### config.mk
export PLATFORM = asap7
export DESIGN_NAME = axilite_master
export DESIGN_NICKNAME = d
export VERILOG_FILES = /design/src/rtl/axil_pkg.sv /design/src/rtl/axilite_master.sv
export SDC_FILE = /design/constraint.sdc
export NUM_CORES = 1
export LEC_CHECK = 0
export BUFFER_PORTS_ARGS = -buffer_cell BUFx4_ASAP7_75t_R
export CAP_MARGIN = 10
export CORE_ASPECT_RATIO = 1.4
export CORE_MARGIN = 0.75
export CORE_UTILIZATION = 49
export CORNER = BC
export DETAILED_ROUTE_END_ITERATION = 7
export GPL_TIMING_DRIVEN = 0
export HOLD_SLACK_MARGIN = 8.0
export PLACE_DENSITY = 0.82
export REMOVE_ABC_BUFFERS = 1
export SLEW_MARGIN = 10
export SYNTH_ARGS = -nofsm -noshare
export SYNTH_HDL_FRONTEND = slang
export SYNTH_SLANG_ARGS = --single-unit
### constraint.sdc
# times in ps, capacitances in fF
create_clock -name aclk -period 190 [get_ports aclk]
set_clock_uncertainty 10 [all_clocks]
set_input_delay 9.5 -clock aclk [delete_from_list [all_inputs] [get_ports aclk]]
set_output_delay 9.5 -clock aclk [all_outputs]
set_load 2 [all_outputs]
### src/rtl/axil_pkg.sv
// rtl/axil_pkg.sv - shared AXI4-Lite response codes and initiator state encoding
package axil_pkg;

   localparam logic [1:0] AXI_RESP_OKAY   = 2'b00;
   localparam logic [1:0] AXI_RESP_EXOKAY = 2'b01;
   localparam logic [1:0] AXI_RESP_SLVERR = 2'b10;
   localparam logic [1:0] AXI_RESP_DECERR = 2'b11;

   typedef enum logic [2:0] {
      IDLE,
      WR,
      WB,
      RA,
      RD,
      DONE
   } axil_state_t;

endpackage

### src/rtl/axilite_master.sv
// rtl/axilite_master.sv - AXI4-Lite initiator, one outstanding read or write per command
module axilite_master
   import axil_pkg::*;
#(
   parameter int ADDR_W = 32,
   parameter int DATA_W = 32
) (
   input  logic                  aclk,
   input  logic                  aresetn,
   input  logic                  cmd_valid,
   output logic                  cmd_ready,
   input  logic                  cmd_wr,
   input  logic [ADDR_W-1:0]     cmd_addr,
   input  logic [DATA_W-1:0]     cmd_wdata,
   input  logic [DATA_W/8-1:0]   cmd_wstrb,
   output logic                  rsp_valid,
   output logic [DATA_W-1:0]     rsp_rdata,
   output logic [1:0]            rsp_resp,
   output logic [ADDR_W-1:0]     m_axi_awaddr,
   output logic                  m_axi_awvalid,
   input  logic                  m_axi_awready,
   output logic [DATA_W-1:0]     m_axi_wdata,
   output logic [DATA_W/8-1:0]   m_axi_wstrb,
   output logic                  m_axi_wvalid,
   input  logic                  m_axi_wready,
   input  logic [1:0]            m_axi_bresp,
   input  logic                  m_axi_bvalid,
   output logic                  m_axi_bready,
   output logic [ADDR_W-1:0]     m_axi_araddr,
   output logic                  m_axi_arvalid,
   input  logic                  m_axi_arready,
   input  logic [DATA_W-1:0]     m_axi_rdata,
   input  logic [1:0]            m_axi_rresp,
   input  logic                  m_axi_rvalid,
   output logic                  m_axi_rready
);

   localparam int STRB_W = DATA_W / 8;

   axil_state_t         r_state;
   axil_state_t         w_next;
   logic [ADDR_W-1:0]   r_addr;
   logic [DATA_W-1:0]   r_wdata;
   logic [STRB_W-1:0]   r_wstrb;
   logic [DATA_W-1:0]   r_rsp_rdata;
   logic [1:0]          r_rsp_resp;
   logic                r_awvalid;
   logic                r_wvalid;

   logic                w_accept;
   logic                w_aw_hs;
   logic                w_w_hs;
   logic                w_aw_done;
   logic                w_w_done;
   logic                w_b_hs;
   logic                w_r_hs;

   assign w_accept  = cmd_valid && (r_state == IDLE);
   assign w_aw_hs   = r_awvalid && m_axi_awready;
   assign w_w_hs    = r_wvalid && m_axi_wready;
   // A channel counts as done once its valid has dropped or is being taken this cycle.
   assign w_aw_done = !r_awvalid || m_axi_awready;
   assign w_w_done  = !r_wvalid || m_axi_wready;
   assign w_b_hs    = (r_state == WB) && m_axi_bvalid;
   assign w_r_hs    = (r_state == RD) && m_axi_rvalid;

   always_ff @(posedge aclk or negedge aresetn) begin
      if (!aresetn) begin
         r_state <= IDLE;
      end else begin
         r_state <= w_next;
      end
   end

   always_comb begin
      w_next = r_state;
      case (r_state)
         IDLE:    if (w_accept) w_next = cmd_wr ? WR : RA;
         WR:      if (w_aw_done && w_w_done) w_next = WB;
         WB:      if (m_axi_bvalid) w_next = DONE;
         RA:      if (m_axi_arready) w_next = RD;
         RD:      if (m_axi_rvalid) w_next = DONE;
         DONE:    w_next = IDLE;
         default: w_next = IDLE;
      endcase
   end

   always_ff @(posedge aclk or negedge aresetn) begin
      if (!aresetn) begin
         r_addr      <= '0;
         r_wdata     <= '0;
         r_wstrb     <= '0;
         r_awvalid   <= 1'b0;
         r_wvalid    <= 1'b0;
         r_rsp_rdata <= '0;
         r_rsp_resp  <= AXI_RESP_OKAY;
      end else begin
         if (w_accept) begin
            r_addr    <= cmd_addr;
            r_wdata   <= cmd_wdata;
            r_wstrb   <= cmd_wstrb;
            r_awvalid <= cmd_wr;
            r_wvalid  <= cmd_wr;
         end else begin
            if (w_aw_hs) r_awvalid <= 1'b0;
            if (w_w_hs)  r_wvalid  <= 1'b0;
         end
         // Write completions report zero data so stale read data never leaks out.
         if (w_b_hs) begin
            r_rsp_rdata <= '0;
            r_rsp_resp  <= m_axi_bresp;
         end else if (w_r_hs) begin
            r_rsp_rdata <= m_axi_rdata;
            r_rsp_resp  <= m_axi_rresp;
         end
      end
   end

   assign cmd_ready     = (r_state == IDLE);
   assign rsp_valid     = (r_state == DONE);
   assign rsp_rdata     = r_rsp_rdata;
   assign rsp_resp      = r_rsp_resp;

   assign m_axi_awaddr  = r_addr;
   assign m_axi_awvalid = r_awvalid;
   assign m_axi_wdata   = r_wdata;
   assign m_axi_wstrb   = r_wstrb;
   assign m_axi_wvalid  = r_wvalid;
   assign m_axi_bready  = (r_state == WB);

   assign m_axi_araddr  = r_addr;
   assign m_axi_arvalid = (r_state == RA);
   assign m_axi_rready  = (r_state == RD);

endmodule

# Word-level counts from Yosys, hierarchy flattened
# Cells that the tools add are included.
dict set report totals {
  memories 0
  romBits 0
  latchBits 0
  ff_bits 107
  out_inout_bits 141
  mem_bits_rw 0
  elab_cells 48
}
dict set report op_classes {
  div_mod_pow 0
  n_addsub 0
  n_mul 0
  n_bitwise 0
  magnitude_cmp 0
  muxes 15
  n_shift 0
  n_eq_ne 10
  n_reduce_logical 15
}
# op n
set ops {}
lappend ops {{$mux W32} 2}
lappend ops {{$mux W3} 5}
lappend ops {{$pmux W3 S5} 1}
lappend ops {{$eq A3 B2 Y1 const B} 2}
lappend ops {{$eq A3 B3 Y1 const B} 2}
lappend ops {{$logic_and A1 B1 Y1} 6}
lappend ops {{$mux W2} 3}
lappend ops {{$ne A2 B2 Y1 const B} 3}
lappend ops {{$reduce_bool A2 Y1} 3}
lappend ops {{$reduce_and A5 Y1} 1}
lappend ops {{$mux W1} 4}
lappend ops {{$ne A2 B1 Y1 const B} 2}
lappend ops {{$eq A3 B1 Y1 const B} 1}
lappend ops {{$logic_not A3 Y1} 1}
lappend ops {{$logic_not A1 Y1} 2}
lappend ops {{$logic_or A1 B1 Y1} 2}

# Longest topological paths before layout
# Gate-level depths: netlist of the first run.
dict set report logic_depth {
  ltp_word 5
  depth_mapped 6
}

# Worst setup path after synthesis of the first run
# Ideal clock, no wire load.
dict set report synth_path {
  path_type {reg2reg}
  start {register r_state[2]}
  end {register r_addr[0], in the netlist m_axi_araddr[0]}
  stages_incl_launch_ff 6
  slack_ps 14.0
  arrival_time_ps 151.4
  path_buffers 3
  setup_ps 14.6
  synth_period_minus_slack_ps 176.0
  path_cell_list {DFFASRHQNx1 -> BUFx6f -> AND4x2 -> BUFx4f -> BUFx4f -> AO21x2}
}
dict set report synth_via {
  elab_chain_cells 2
}
# element line
set synth_lines {}
lappend synth_lines {{start: declaration} axilite_master.sv:40} ;# axil_state_t r_state;
lappend synth_lines {{start signal: assignment} axilite_master.sv:71} ;# r_state <= w_next;
lappend synth_lines {{$logic_not A3 Y1} axilite_master.sv:58} ;# assign w_accept = cmd_valid && (r_state == IDLE);
lappend synth_lines {{$logic_and A1 B1 Y1} axilite_master.sv:58}
lappend synth_lines {{end signal: assignment} axilite_master.sv:99} ;# r_addr <= cmd_addr;
lappend synth_lines {{end: declaration} axilite_master.sv:42} ;# logic [ADDR_W-1:0] r_addr;
# Every way passes these cells.
# A chain may end at the register's enable or synchronous reset.

# Worst setup path after layout of the first run
dict set report layout_path {
  start {register r_state[0]}
  end {register r_addr[7], in the netlist m_axi_araddr[7]}
}
# The elaborated chain is that of the path after synthesis.

==> summary.md, run 1 <==
| Metric | Value |
|---|---|
| Status | complete, but fails checks |
| Failing checks | negative hold slack, negative setup slack |
| Final Slew Violations | 0 |
| DR WL/cell | 2.46 um |
| Reg2Reg Setup Slack | -10 ps |
| Max Fclk | 5000 MHz |
| Vias | 8,794 |
| Top Ports | 254 |
| Reg area | 40.6 um2 |
| Leakage | 70.6 nW |
| Clock sink total | 107 |
| Critical path peak fanout | 19 |
| Final setup margin | -10.2 ps |
| Clock latency on the worst-skew pair | 51 ps |
| Antenna fix cells | 0 |
| P per Cell Area | 41,200 nW/um2 |
| TritonCTS Buffers | 9 |
| Cell Count Post-Placement | 893 |
| Reg2reg start | r_state[0]$_DFFE_PN0P_ |
| Flops & latches, synth | 107 |
| Largest family of logic cells by synthesized area | compound AO/OA/AOI/OAI gates |
| Worst EP arrival | 238 ps |
| NumNets Final | 1,350 |
| Slowest Stage Delay on Critical Path | 52 ps |
| Grt total ovfl | 0 |
| Wire length on M2 | 804 um |
| Combined area of the multi-input logic cells | 20.4 um2 |
| Fraction of synthesized cell area in xor and xnor cells | 0% |
| Share of the yosys chip area belonging to registers | 56.9% |
| Post-synthesis simple-gate area fraction | 11.1% |
| Mapped Area | 71.3 um2 |
| Clock Tree Root | BUFx4 |
| Core ar. | 143 um2 |
| Compound-cell area share of the yosys netlist | 17.1% |
| Largest net degree at the start of global routing | 108 |
| R2R depth | 6 |
| Number of fill cells | 273 |
| Hold Path Depth | 4 |
| Post-DP HPWL | 1240 um |
| Initial core utilization | 50.1% |
| CP top delay family | buffers and inverters |
| WS Path Type | register to register |
| Class of the worst hold path | primary input to register |
| # setup viols final | 95 |
| Drt first pass iters | 4 |
| Clk buf depth | 2 |
| Post-Synthesis Cells | 484 |
| DIE HEIGHT | 15.8 um |
| Max IR drop VDD | 18,000 uV |
| Drt first-iter violations | 319 |
| Chip width | 11.7 um |
| FP Rows | 52 |
| Routed M4 length | 522 um |
| Fraction of the mapped netlist area in adder cells | 0% |
| Worst Tran Pin Value | 243 ps |
| Die footprint | 185 um2 |
| Asr flop ratio synth | 100% |
| Area grow syn2layout | 91.0% |
| Final ANT Viol Nets | 0 |
| Tcrit/Tclk final | 105% |
| Worst r2r dst | m_axi_araddr[7]$_DFFE_PN0P_ |
| Worst path bufs/invs | 3 |
| RSZ-0062 raised after global routing | true |
| Clock slew at reported path FFs | 25 ps |
| DRC Markers | 0 |
| H-tree Lvls | 3 |
| Avg Inst Size Synth | 0.147 um2 |
| Final hold vios | 11 |
| Via density | 6.53 |
| CTS tree | done |
| Crit path time final | 200 ps |
| Worst hold margin | -7.66 ps |
| Final wirelength | 3310 um |
| Port Buf Inserts | 253 |
| Max cap viols | 0 |
| Vias in the first global route | 6,468 |
| Critical-path cell list | BUFx3 -> AND4x2 -> BUFx16f -> BUFx12f -> NOR2x1 -> AO21x1 |
| Routability cong. | 0.565 |
| Worst EP required | 228 ps |
| M3 wire length | 1770 um |
| Rel. slew slack | 24.0% |
| Slowest CP cell | DFFASRHQNx1 |
| Post-synthesis cell type count | 26 |
| CP Launch Type | register |
| Hold_sp | cmd_wdata[8] |
| Share of layout cells above drive strength 1 | 62.6% |
| Hold endpoint | m_axi_wdata[8]$_DFFE_PN0P_ |
| CP Capture Type | register |
| Yosys Warn Count | 1 |
| Gr usage total | 13.3% |
| First-pass GRT wire length | 3160 um |
| Final cell count without fillers | 1,346 |
| Top FF cell, synth | DFFASRHQNx1 |
| Power Total | 0.00561 W |
kinds of logic after synthesis:
family / Yosys count
flops: 107
other cells: 1
simple gates: 89
buf+inv: 170
compound gates: 117
state kept, by name (all words and copies together), names as in the netlist:
| register | cells |
|---|---|
| m_axi_araddr | 32 |
| m_axi_awvalid | 1 |
| m_axi_wdata | 32 |
| m_axi_wstrb | 4 |
| m_axi_wvalid | 1 |
| r_state | 3 |
| rsp_rdata | 32 |
| rsp_resp | 2 |
layout by cell type, fill, tap and decap left out, drive strengths merged, types with 4 or more instances in the layout:
master	n
NOR2	69
INV	115
AND2	6
AO21	76
AO32	35
AND3	4
DFFASRHQN	107
TIEHI	107
BUF	705
Yosys cell counts, drive strengths merged, types with 3 or more instances:
cell type / n / area share (%)
NAND2: 3 / 0.37
OR3: 3 / 0.37
AO21: 76 / 10
NOR2: 69 / 8.5
INV: 111 / 6.8
AND2: 5 / 0.69
BUF: 59 / 8.1
AND3: 4 / 0.49
AND4: 3 / 0.45
OA211: 3 / 0.49
AO32: 35 / 5.7
DFFASRHQN: 107 / 57
worst min-delay path: stages:
cell    delay, ps
BUFx2          11
BUFx4          17
BUFx2          13
AO21x2         17
metal layers:
metal  global-route usage (%)  vias to the layer above
M1                          -                     2890
M3                       29.2                     1227
M5                       4.06                        2
M7                          0                        -
M6                      0.283                        0
M2                       25.7                     4479
M4                       5.92                      196
worst max-delay path by stage:
stage,startpoint,to,slack [ps],cells after the start
global route,r_state[0]$_DFFE_PN0P_,m_axi_araddr[7]$_DFFE_PN0P_,-13,6
global placement,r_state[0]$_DFFE_PN0P_,m_axi_wdata[1]$_DFFE_PN0P_,-180,2
detailed placement,r_state[0]$_DFFE_PN0P_,rsp_rdata[4]$_DFFE_PN0P_,-39,5
CTS,r_state[2]$_DFFE_PN0P_,m_axi_rready,-7,3
finish,r_state[0]$_DFFE_PN0P_,m_axi_araddr[7]$_DFFE_PN0P_,-10,6
floorplan,r_state[0]$_DFFE_PN0P_,m_axi_awvalid$_DFFE_PN0P_,-144,4
cell type report:
type | count | share of cell area (%)
Inverter | 111 | 3.61
Clock inverter | 5 | 0.524
Multi-Input combinational cell | 207 | 15.0
Clock buffer | 11 | 0.973
Tie cell | 107 | 3.43
Timing Repair Buffer | 694 | 44.5
Tap cell | 104 | 2.23
Sequential cell | 107 | 29.8
report_power, final:
| part | leakage (nW) | switching (W) | internal (W) |
|---|---|---|---|
| clock network | 1.47 | 0.000322 | 0.000196 |
| logic | 57.1 | 0.00147 | 0.00189 |
| registers | 12.0 | 0.000315 | 0.00142 |
what timing repair did:
action | CTS | global route
setup endpoints to repair | 107 | 76
pin swaps | 1 | 10
setup buffers | 9 | 8
hold buffers | 186 | 225
endpoints found under the hold margin | 214 | 192
cloned | 2 | 7
gates resized for setup | 3 | 16
stage by stage:
stage               worst slack (ps)  area [um2]  utilization [%]  setup TNS (ps)
floorplan                       -144        70.2                -          -11263
global placement                -180        99.1             69.5          -14295
detailed placement             -38.8         101             70.6           -2043
CTS                            -7.29         118             82.4           -7.29
global route                   -13.5         136             95.6            -546
finish                         -10.2         136             95.6            -369
Note: power is estimated with default switching activity, not from simulation.
==> run 2: changes to the inputs <==
--- a/config.mk
+++ b/config.mk
@@ -9,12 +9,12 @@
 export CAP_MARGIN = 10
 export CORE_ASPECT_RATIO = 1.4
 export CORE_MARGIN = 0.75
-export CORE_UTILIZATION = 49
+export CORE_UTILIZATION = 40
 export CORNER = BC
 export DETAILED_ROUTE_END_ITERATION = 7
 export GPL_TIMING_DRIVEN = 0
 export HOLD_SLACK_MARGIN = 8.0
-export PLACE_DENSITY = 0.82
+export PLACE_DENSITY = 0.72
 export REMOVE_ABC_BUFFERS = 1
 export SLEW_MARGIN = 10
 export SYNTH_ARGS = -nofsm -noshare
==> constraint.sdc (replaced) <==
# times in ps, capacitances in fF
create_clock -name aclk -period 162 [get_ports aclk]
set_clock_uncertainty 10 [all_clocks]
set_input_delay 8.1 -clock aclk [delete_from_list [all_inputs] [get_ports aclk]]
set_output_delay 8.1 -clock aclk [all_outputs]
set_load 2 [all_outputs]
==> run 2 against run 1 <==
Against the previous run:
- the flow still finishes with violations (negative hold slack, negative setup slack)
- sequential power increased by 18%
- register-to-register slack got worse by 31 ps
- core utilization decreased by 12 points
- final area increased by 8.1%
- clock-buffer cell count decreased by 1
- hold slack got worse by 1.0 ps
- global-route usage decreased by 1.7 points
- power increased by 26%
- clock power increased by 14%
==> summary.md, run 2 (same netlist as run 1, synthesis figures left out) <==
| Metric | Value |
|---|---|
| Status | complete, but fails checks |
| Failing checks | negative hold slack, negative setup slack |
| Class of the worst hold path | primary input to register |
| Final ANT Viol Nets | 0 (unchanged) |
| Crit-path most repeated cell | BUFx3 |
| Hold_sp | cmd_wdata[25] |
| Core ar. | 176 um2 (+23%) |
| Largest net degree at the start of global routing | 108 (unchanged) |
| Max Fclk | 4910 MHz (-1.7%) |
| Slowest CP cell | DFFASRHQNx1 |
| Antenna fix cells | 0 (unchanged) |
| CP Launch Type | register |
| Max IR drop VDD | 28,100 uV (+56%) |
| Clock latency on the worst-skew pair | 51 ps (about the same) |
| Routability cong. | 0.557 (-1.4%) |
| DIE HEIGHT | 17.3 um (+9.7%) |
| Max cap viols | 0 (unchanged) |
| First-pass GRT wire length | 3350 um (+5.8%) |
| Worst Tran Pin Value | 165 ps (-77.9 ps) |
| Routed M4 length | 306 um (-41%) |
| RSZ-0062 raised after global routing | true |
| Initial core utilization | 40.6% (-9.5 points) |
| DR WL/cell | 2.06 um (-16%) |
| P per Cell Area | 48,000 nW/um2 (+16%) |
| Reg2reg start | r_state[2]$_DFFE_PN0P_ |
| # setup viols final | 112 (+18%) |
| H-tree Lvls | 3 (unchanged) |
| Vias in the first global route | 6,922 (+7.0%) |
| Final hold vios | 3 (-8) |
| Post-DP HPWL | 1240 um (+0.70%) |
| Port Buf Inserts | 253 (unchanged) |
| Clock slew at reported path FFs | 27 ps (+2 ps) |
| Rel. slew slack | 48.4% (+24 points) |
| R2R depth | 6 (unchanged) |
| Clock sink total | 107 (unchanged) |
| Slowest Stage Delay on Critical Path | 48 ps (-4 ps) |
| Area grow syn2layout | 107% |
| Chip width | 12.8 um (+9.3%) |
| M3 wire length | 1660 um (-5.9%) |
| Top Ports | 254 (unchanged) |
| Cell Count Post-Placement | 905 (+1.3%) |
| Wire length on M2 | 777 um (-3.4%) |
| Final setup margin | -41.7 ps (-31.5 ps) |
| WS Path Type | register to register |
| CTS tree | done |
| Number of fill cells | 540 (+98%) |
| NumNets Final | 1,403 (+3.9%) |
| Crit path from | r_state[2]$_DFFE_PN0P_ |
| Final wirelength | 2910 um (-12%) |
| Crit path time final | 204 ps (+3.46 ps) |
| Clk buf depth | 2 (unchanged) |
| Most frequent cells in the layout | 431 x BUFx2, 258 x BUFx4, 108 x INVx1 |
| Grt total ovfl | 0 (unchanged) |
| Final Slew Violations | 0 (unchanged) |
| Leakage | 81.1 nW (+15%) |
| Uppermost layer routed | M5 |
| Die footprint | 221 um2 (+20%) |
| Worst EP arrival | 241 ps (+2 ps) |
| Drt first-iter violations | 133 (-58%) |
| Vias | 8,266 (-6.0%) |
| Commonest non-fill, non-tap cell in the layout | BUFx2 |
| CP Capture Type | register |
| Gr usage total | 11.7% (-1.7 points) |
| Tcrit/Tclk final | 126% (+20 points) |
| Placed cell area | 101 um2 (+0.35%) |
| Post-Route Utilization | 83.8% (-12 points) |
| Via density | 5.86 (-10%) |
| Final cell count without fillers | 1,411 (+4.8%) |
| Critical path peak fanout | 31 (+12) |
| FP Rows | 58 (+12%) |
| Post-route cell area | 147 um2 (+8.1%) |
| Share of layout cells above drive strength 1 | 67.7% (+5.1 points) |
| Clock Tree Root | BUFx4 |
| Critical-path cell list | BUFx3 -> BUFx3 -> AND4x1 -> AOI21x1 -> BUFx12f -> AO32x1 |
| Worst EP required | 199 ps (-29 ps) |
| Hold Path Depth | 4 (unchanged) |
| Fin Setup TNS | -3651 ps (-3282 ps) |
| TritonCTS Buffers | 9 (unchanged) |
| Worst hold margin | -8.67 ps (-1.01 ps) |
| Drt first pass iters | 4 (unchanged) |
| DRC Markers | 0 (unchanged) |
[run 2: cell types whose count changed in the layout (fill, tap and decap cells not counted), sizes merged]
cell	delta
CKINVDC	+2
INV	-1
BUF	+52
[run 2: layer usage]
| layer | vias to the layer above | GRT usage (%) |
|---|---|---|
| M7 | - | 0 |
| M6 | 0 | 0 |
| M5 | 0 | 3.81 |
| M4 | 173 | 4.63 |
| M3 | 786 | 26.5 |
| M2 | 4311 | 21.8 |
| M1 | 2996 | - |
[run 2: critical path: cells and delay by family (launching register included)]
family | cells | cell delay, ps
compound gates | 2 | 47
buf+inv | 3 | 54
flops | 1 | 48
simple gates | 1 | 28
[run 2: worst paths after layout]
| path | to | slack [ps] |
|---|---|---|
| setup / recovery | rsp_rdata[7]$_DFFE_PN0P_ | -42 |
| setup reg to reg | rsp_rdata[7]$_DFFE_PN0P_ | -42 |
| max in group asynchronous | m_axi_wdata[29]$_DFFE_PN0P_ | 30 |
| min in group asynchronous | rsp_rdata[13]$_DFFE_PN0P_ | 15 |
| hold / removal | m_axi_wdata[25]$_DFFE_PN0P_ | -9 |
| hold reg to reg | rsp_rdata[13]$_DFFE_PN0P_ | 38 |
[run 2: layout make-up]
class                   count  area, um2  area share, %
multi-input cells         207       23.1           15.7
well taps                 116       3.38           2.30
clock inverters             6       1.27          0.861
flip-flops and latches    107       40.6           27.5
repair buffers            747       68.3           46.3
clock buffers              10       1.15          0.782
tie cells                 107       4.68           3.18
inverters                 111       4.93           3.34
[run 2: through the flow]
step / setup WS (ps) / total power (W)
4_1_cts: -30.6 / 0.00657
3_3_place_gp: -214 / 0.00520
2_1_floorplan: -172 / 0.00377
6_report: -41.7 / 0.00707
5_1_grt: -42.6 / 0.00724
3_5_place_dp: -80.9 / 0.00524
[run 2: report_power, final]
part / switching (W) / internal [W] / leakage (nW)
Sequential: 0.000395 / 0.00166 / 12.0
Clock: 0.000380 / 0.000211 / 1.43
Combinational: 0.00181 / 0.00262 / 67.7
Total: 0.00258 / 0.00449 / 81.1
[run 2: timing repair]
item                       CTS  global route
gates cloned                19             3
hold buffers               194           237
resized for setup          103            39
setup buffers               26            17
hold endpoints to repair   214           211
pin swaps                   36            16
setup endpoints to repair  112           127
==> run 3: changes to the inputs <==
==> constraint.sdc (replaced) <==
# times in ps, capacitances in fF
create_clock -name aclk -period 162 [get_ports aclk]
set_clock_uncertainty 10 [all_clocks]
set_input_delay 16.2 -clock aclk [delete_from_list [all_inputs] [get_ports aclk]]
set_output_delay 16.2 -clock aclk [all_outputs]
set_load 2 [all_outputs]
==> run 3 against run 2 <==
Against the previous run:
- the run still ends with negative hold slack, negative setup slack unresolved
- largest power group unchanged
- power up 3.4%
- final area up 0.58%
- wire length up 1.0%
- via count up 1.1%
- non-clock buffer count up 4
- first-iteration DRC count up 0.75%
- register-to-register slack worse by 5 ps
==> summary.md, run 3 (same netlist as run 1, synthesis figures left out) <==
| Metric | Value |
|---|---|
| RSZ-0062 raised after global routing | true |
| Max cap viols | 0 (unchanged) |
| Final hold vios | 3 (unchanged) |
| Number of fill cells | 558 (+3.3%) |
| Gr usage total | 11.8% (+0.18 points) |
| Drt first pass iters | 4 (unchanged) |
| Failing checks | negative hold slack, negative setup slack |
| Final setup margin | -46.8 ps (-5.13 ps) |
| P per Cell Area | 49,300 nW/um2 (+2.8%) |
| WS Path Type | register to register |
| Crit path time final | 209 ps (+5.13 ps) |
| CP Capture Type | register |
| Sw Pwr | 0.00267 W (+3.7%) |
| DR WL/cell | 2.07 um (+0.71%) |
| CTS tree | done |
| Vias | 8,361 (+1.1%) |
| Largest net degree at the start of global routing | 108 (unchanged) |
| Clock latency on the worst-skew pair | 51 ps (about the same) |
| Chip width | 12.8 um (unchanged) |
| Critical path peak fanout | 16 (-48%) |
| Final Slew Violations | 0 (unchanged) |
| Drt first-iter violations | 134 (+0.75%) |
| Pint | 0.00463 W (+3.2%) |
| Worst hold margin | -3.29 ps (+5.38 ps) |
| Class of the worst hold path | primary input to async pin |
| Final wirelength | 2940 um (+1.0%) |
| Port Buf Inserts | 253 (unchanged) |
| Worst Tran Pin Value | 284 ps (+119 ps) |
| Leakage | 82.1 nW (+1.2%) |
| Initial core utilization | 40.6% (unchanged) |
| Reg area | 40.6 um2 (unchanged) |
| Via density | 5.91 (+0.86%) |
| Routability cong. | 0.557 (unchanged) |
| Slowest CP cell | DFFASRHQNx1 |
| Worst EP required | 189 ps (-10 ps) |
| Tcrit/Tclk final | 129% (+3.2 points) |
| Share of layout cells above drive strength 1 | 68.6% (+0.87 points) |
| Vias in the first global route | 6,913 (-0.13%) |
| Clk buf depth | 2 (unchanged) |
| Final ANT Viol Nets | 0 (unchanged) |
| Sequential power share | 27.4% (-1.7 points) |
| TritonCTS Buffers | 9 (unchanged) |
| CP Launch Type | register |
| First-pass GRT wire length | 3380 um (+1.1%) |
| DIE HEIGHT | 17.3 um (unchanged) |
| H-tree Lvls | 3 (unchanged) |
| Grt total ovfl | 0 (unchanged) |
| Max IR drop VDD | 27,500 uV (-2.0%) |
| Post-Place Setup Slack | -80.9 ps (unchanged) |
| FP Rows | 58 (unchanged) |
| Combined area of the multi-input logic cells | 23.4 um2 (+1.0%) |
| Clock Tree Root | BUFx4 |
| Slowest Stage Delay on Critical Path | 55 ps (+7 ps) |
| Max Fclk | 4790 MHz (-2.5%) |
| R2R depth | 6 (unchanged) |
| # setup viols final | 114 (+1.8%) |
| Rel. slew slack | 11.2% (-37 points) |
| Clock sink total | 107 (unchanged) |
| Area grow syn2layout | 108% |
| Clock Power Share | 8.0% (-0.4 points) |
| Net Sw Frac | 36.6% (+0.095 points) |
| Comb power frac | 64.5% (+1.9 points) |
| Clock slew at reported path FFs | 26 ps (about the same) |
| Status | complete, but fails checks |
| Critical-path cell list | BUFx6f -> BUFx6f -> AND4x1 -> AOI21x1 -> BUFx12 -> AO32x1 |
| Worst EP arrival | 236 ps (-5 ps) |
| Post-Route Utilization | 84.3% (+0.49 points) |
| Post-DP HPWL | 1240 um (unchanged) |
| Crit-path most repeated cell | BUFx6f |
| Core ar. | 176 um2 (unchanged) |
| DRC Markers | 0 (unchanged) |
| Most frequent cells in the layout | 406 x BUFx2, 226 x BUFx4, 107 x DFFASRHQNx1, 107 x TIEHIx1, 102 x INVx1 |
| Antenna fix cells | 0 (unchanged) |
| Top Ports | 254 (unchanged) |
| Commonest non-fill, non-tap cell in the layout | BUFx2 |
| NumNets Final | 1,407 (+0.29%) |
| Fin Setup TNS | -3759 ps (-108 ps) |
| Die footprint | 221 um2 (unchanged) |
==> run 3: changes by cell type in the layout (fill, tap and decap cells not counted), moves of 7 or more <==
cell	delta
BUFx4	-32
INVx2	+7
BUFx4f	+28
BUFx2	-25
BUFx3	+31
BUFx6f	+7
==> run 3: layer usage <==
| metal | wire [um] | global-route usage (%) | up-vias |
|---|---|---|---|
| M1 | - | - | 3004 |
| M2 | 787 | 22.2 | 4322 |
| M4 | 328 | 4.59 | 206 |
| M6 | 0 | 0 | 0 |
| M3 | 1660 | 27.1 | 827 |
| M5 | 162 | 3.68 | 2 |
| M7 | 0 | 0 | - |
==> run 3: final timing paths <==
kind,startpoint,end,slack (ps)
max,r_state[0]$_DFFE_PN0P_,rsp_rdata[24]$_DFFE_PN0P_,-47
min,aresetn,m_axi_wdata[15]$_DFFE_PN0P_,-3
max reg2reg,r_state[0]$_DFFE_PN0P_,rsp_rdata[24]$_DFFE_PN0P_,-47
min reg2reg,rsp_rdata[10]$_DFFE_PN0P_,rsp_rdata[10]$_DFFE_PN0P_,38
max in group asynchronous,aresetn,m_axi_wdata[23]$_DFFE_PN0P_,69
min in group aclk,m_axi_rdata[26],rsp_rdata[26]$_DFFE_PN0P_,10
==> run 3: power groups by stage <==
stage	clock (W)	combinational, W	sequential [W]
floorplan	0	0.00179	0.00198
global placement	0	0.00319	0.00201
detailed placement	0	0.00321	0.00202
CTS	0.000589	0.00399	0.00202
global route	0.000609	0.00484	0.00203
finish	0.000588	0.00472	0.00200
==> run 3: timing repair <==
item,in CTS,in global routing
pin swaps,35,22
setup endpoints to repair,112,187
resized for setup,111,69
setup buffers,25,49
endpoints found under the hold margin,182,159
gates cloned,22,1
hold buffers,194,212
==> run 3: final cells by class <==
| type | instances | area share (%) |
|---|---|---|
| Clock buffer | 10 | 0.777 |
| Sequential cell | 107 | 27.4 |
| Tie cell | 107 | 3.16 |
| Tap cell | 116 | 2.28 |
| Multi-Input combinational cell | 207 | 15.8 |
| Timing Repair Buffer | 751 | 46.4 |
| Clock inverter | 6 | 0.856 |
| Inverter | 111 | 3.36 |
==> run 3: metrics by stage <==
step	cells	cell area, um2	total power [W]
6_report	1415	148	0.00731
5_1_grt	1415	148	0.00748
4_1_cts	1162	128	0.00660
3_5_place_dp	905	101	0.00524
3_3_place_gp	900	99.4	0.00520
2_1_floorplan	531	70.2	0.00377
==> run 3: critical path, delay by kind of cell (launching register included) <==
kind,cells,cell delay (ps)
buffers and inverters,3,59
and+or+nand+nor,1,16
DFF,1,55
AOI/OAI and AO/OA,2,47
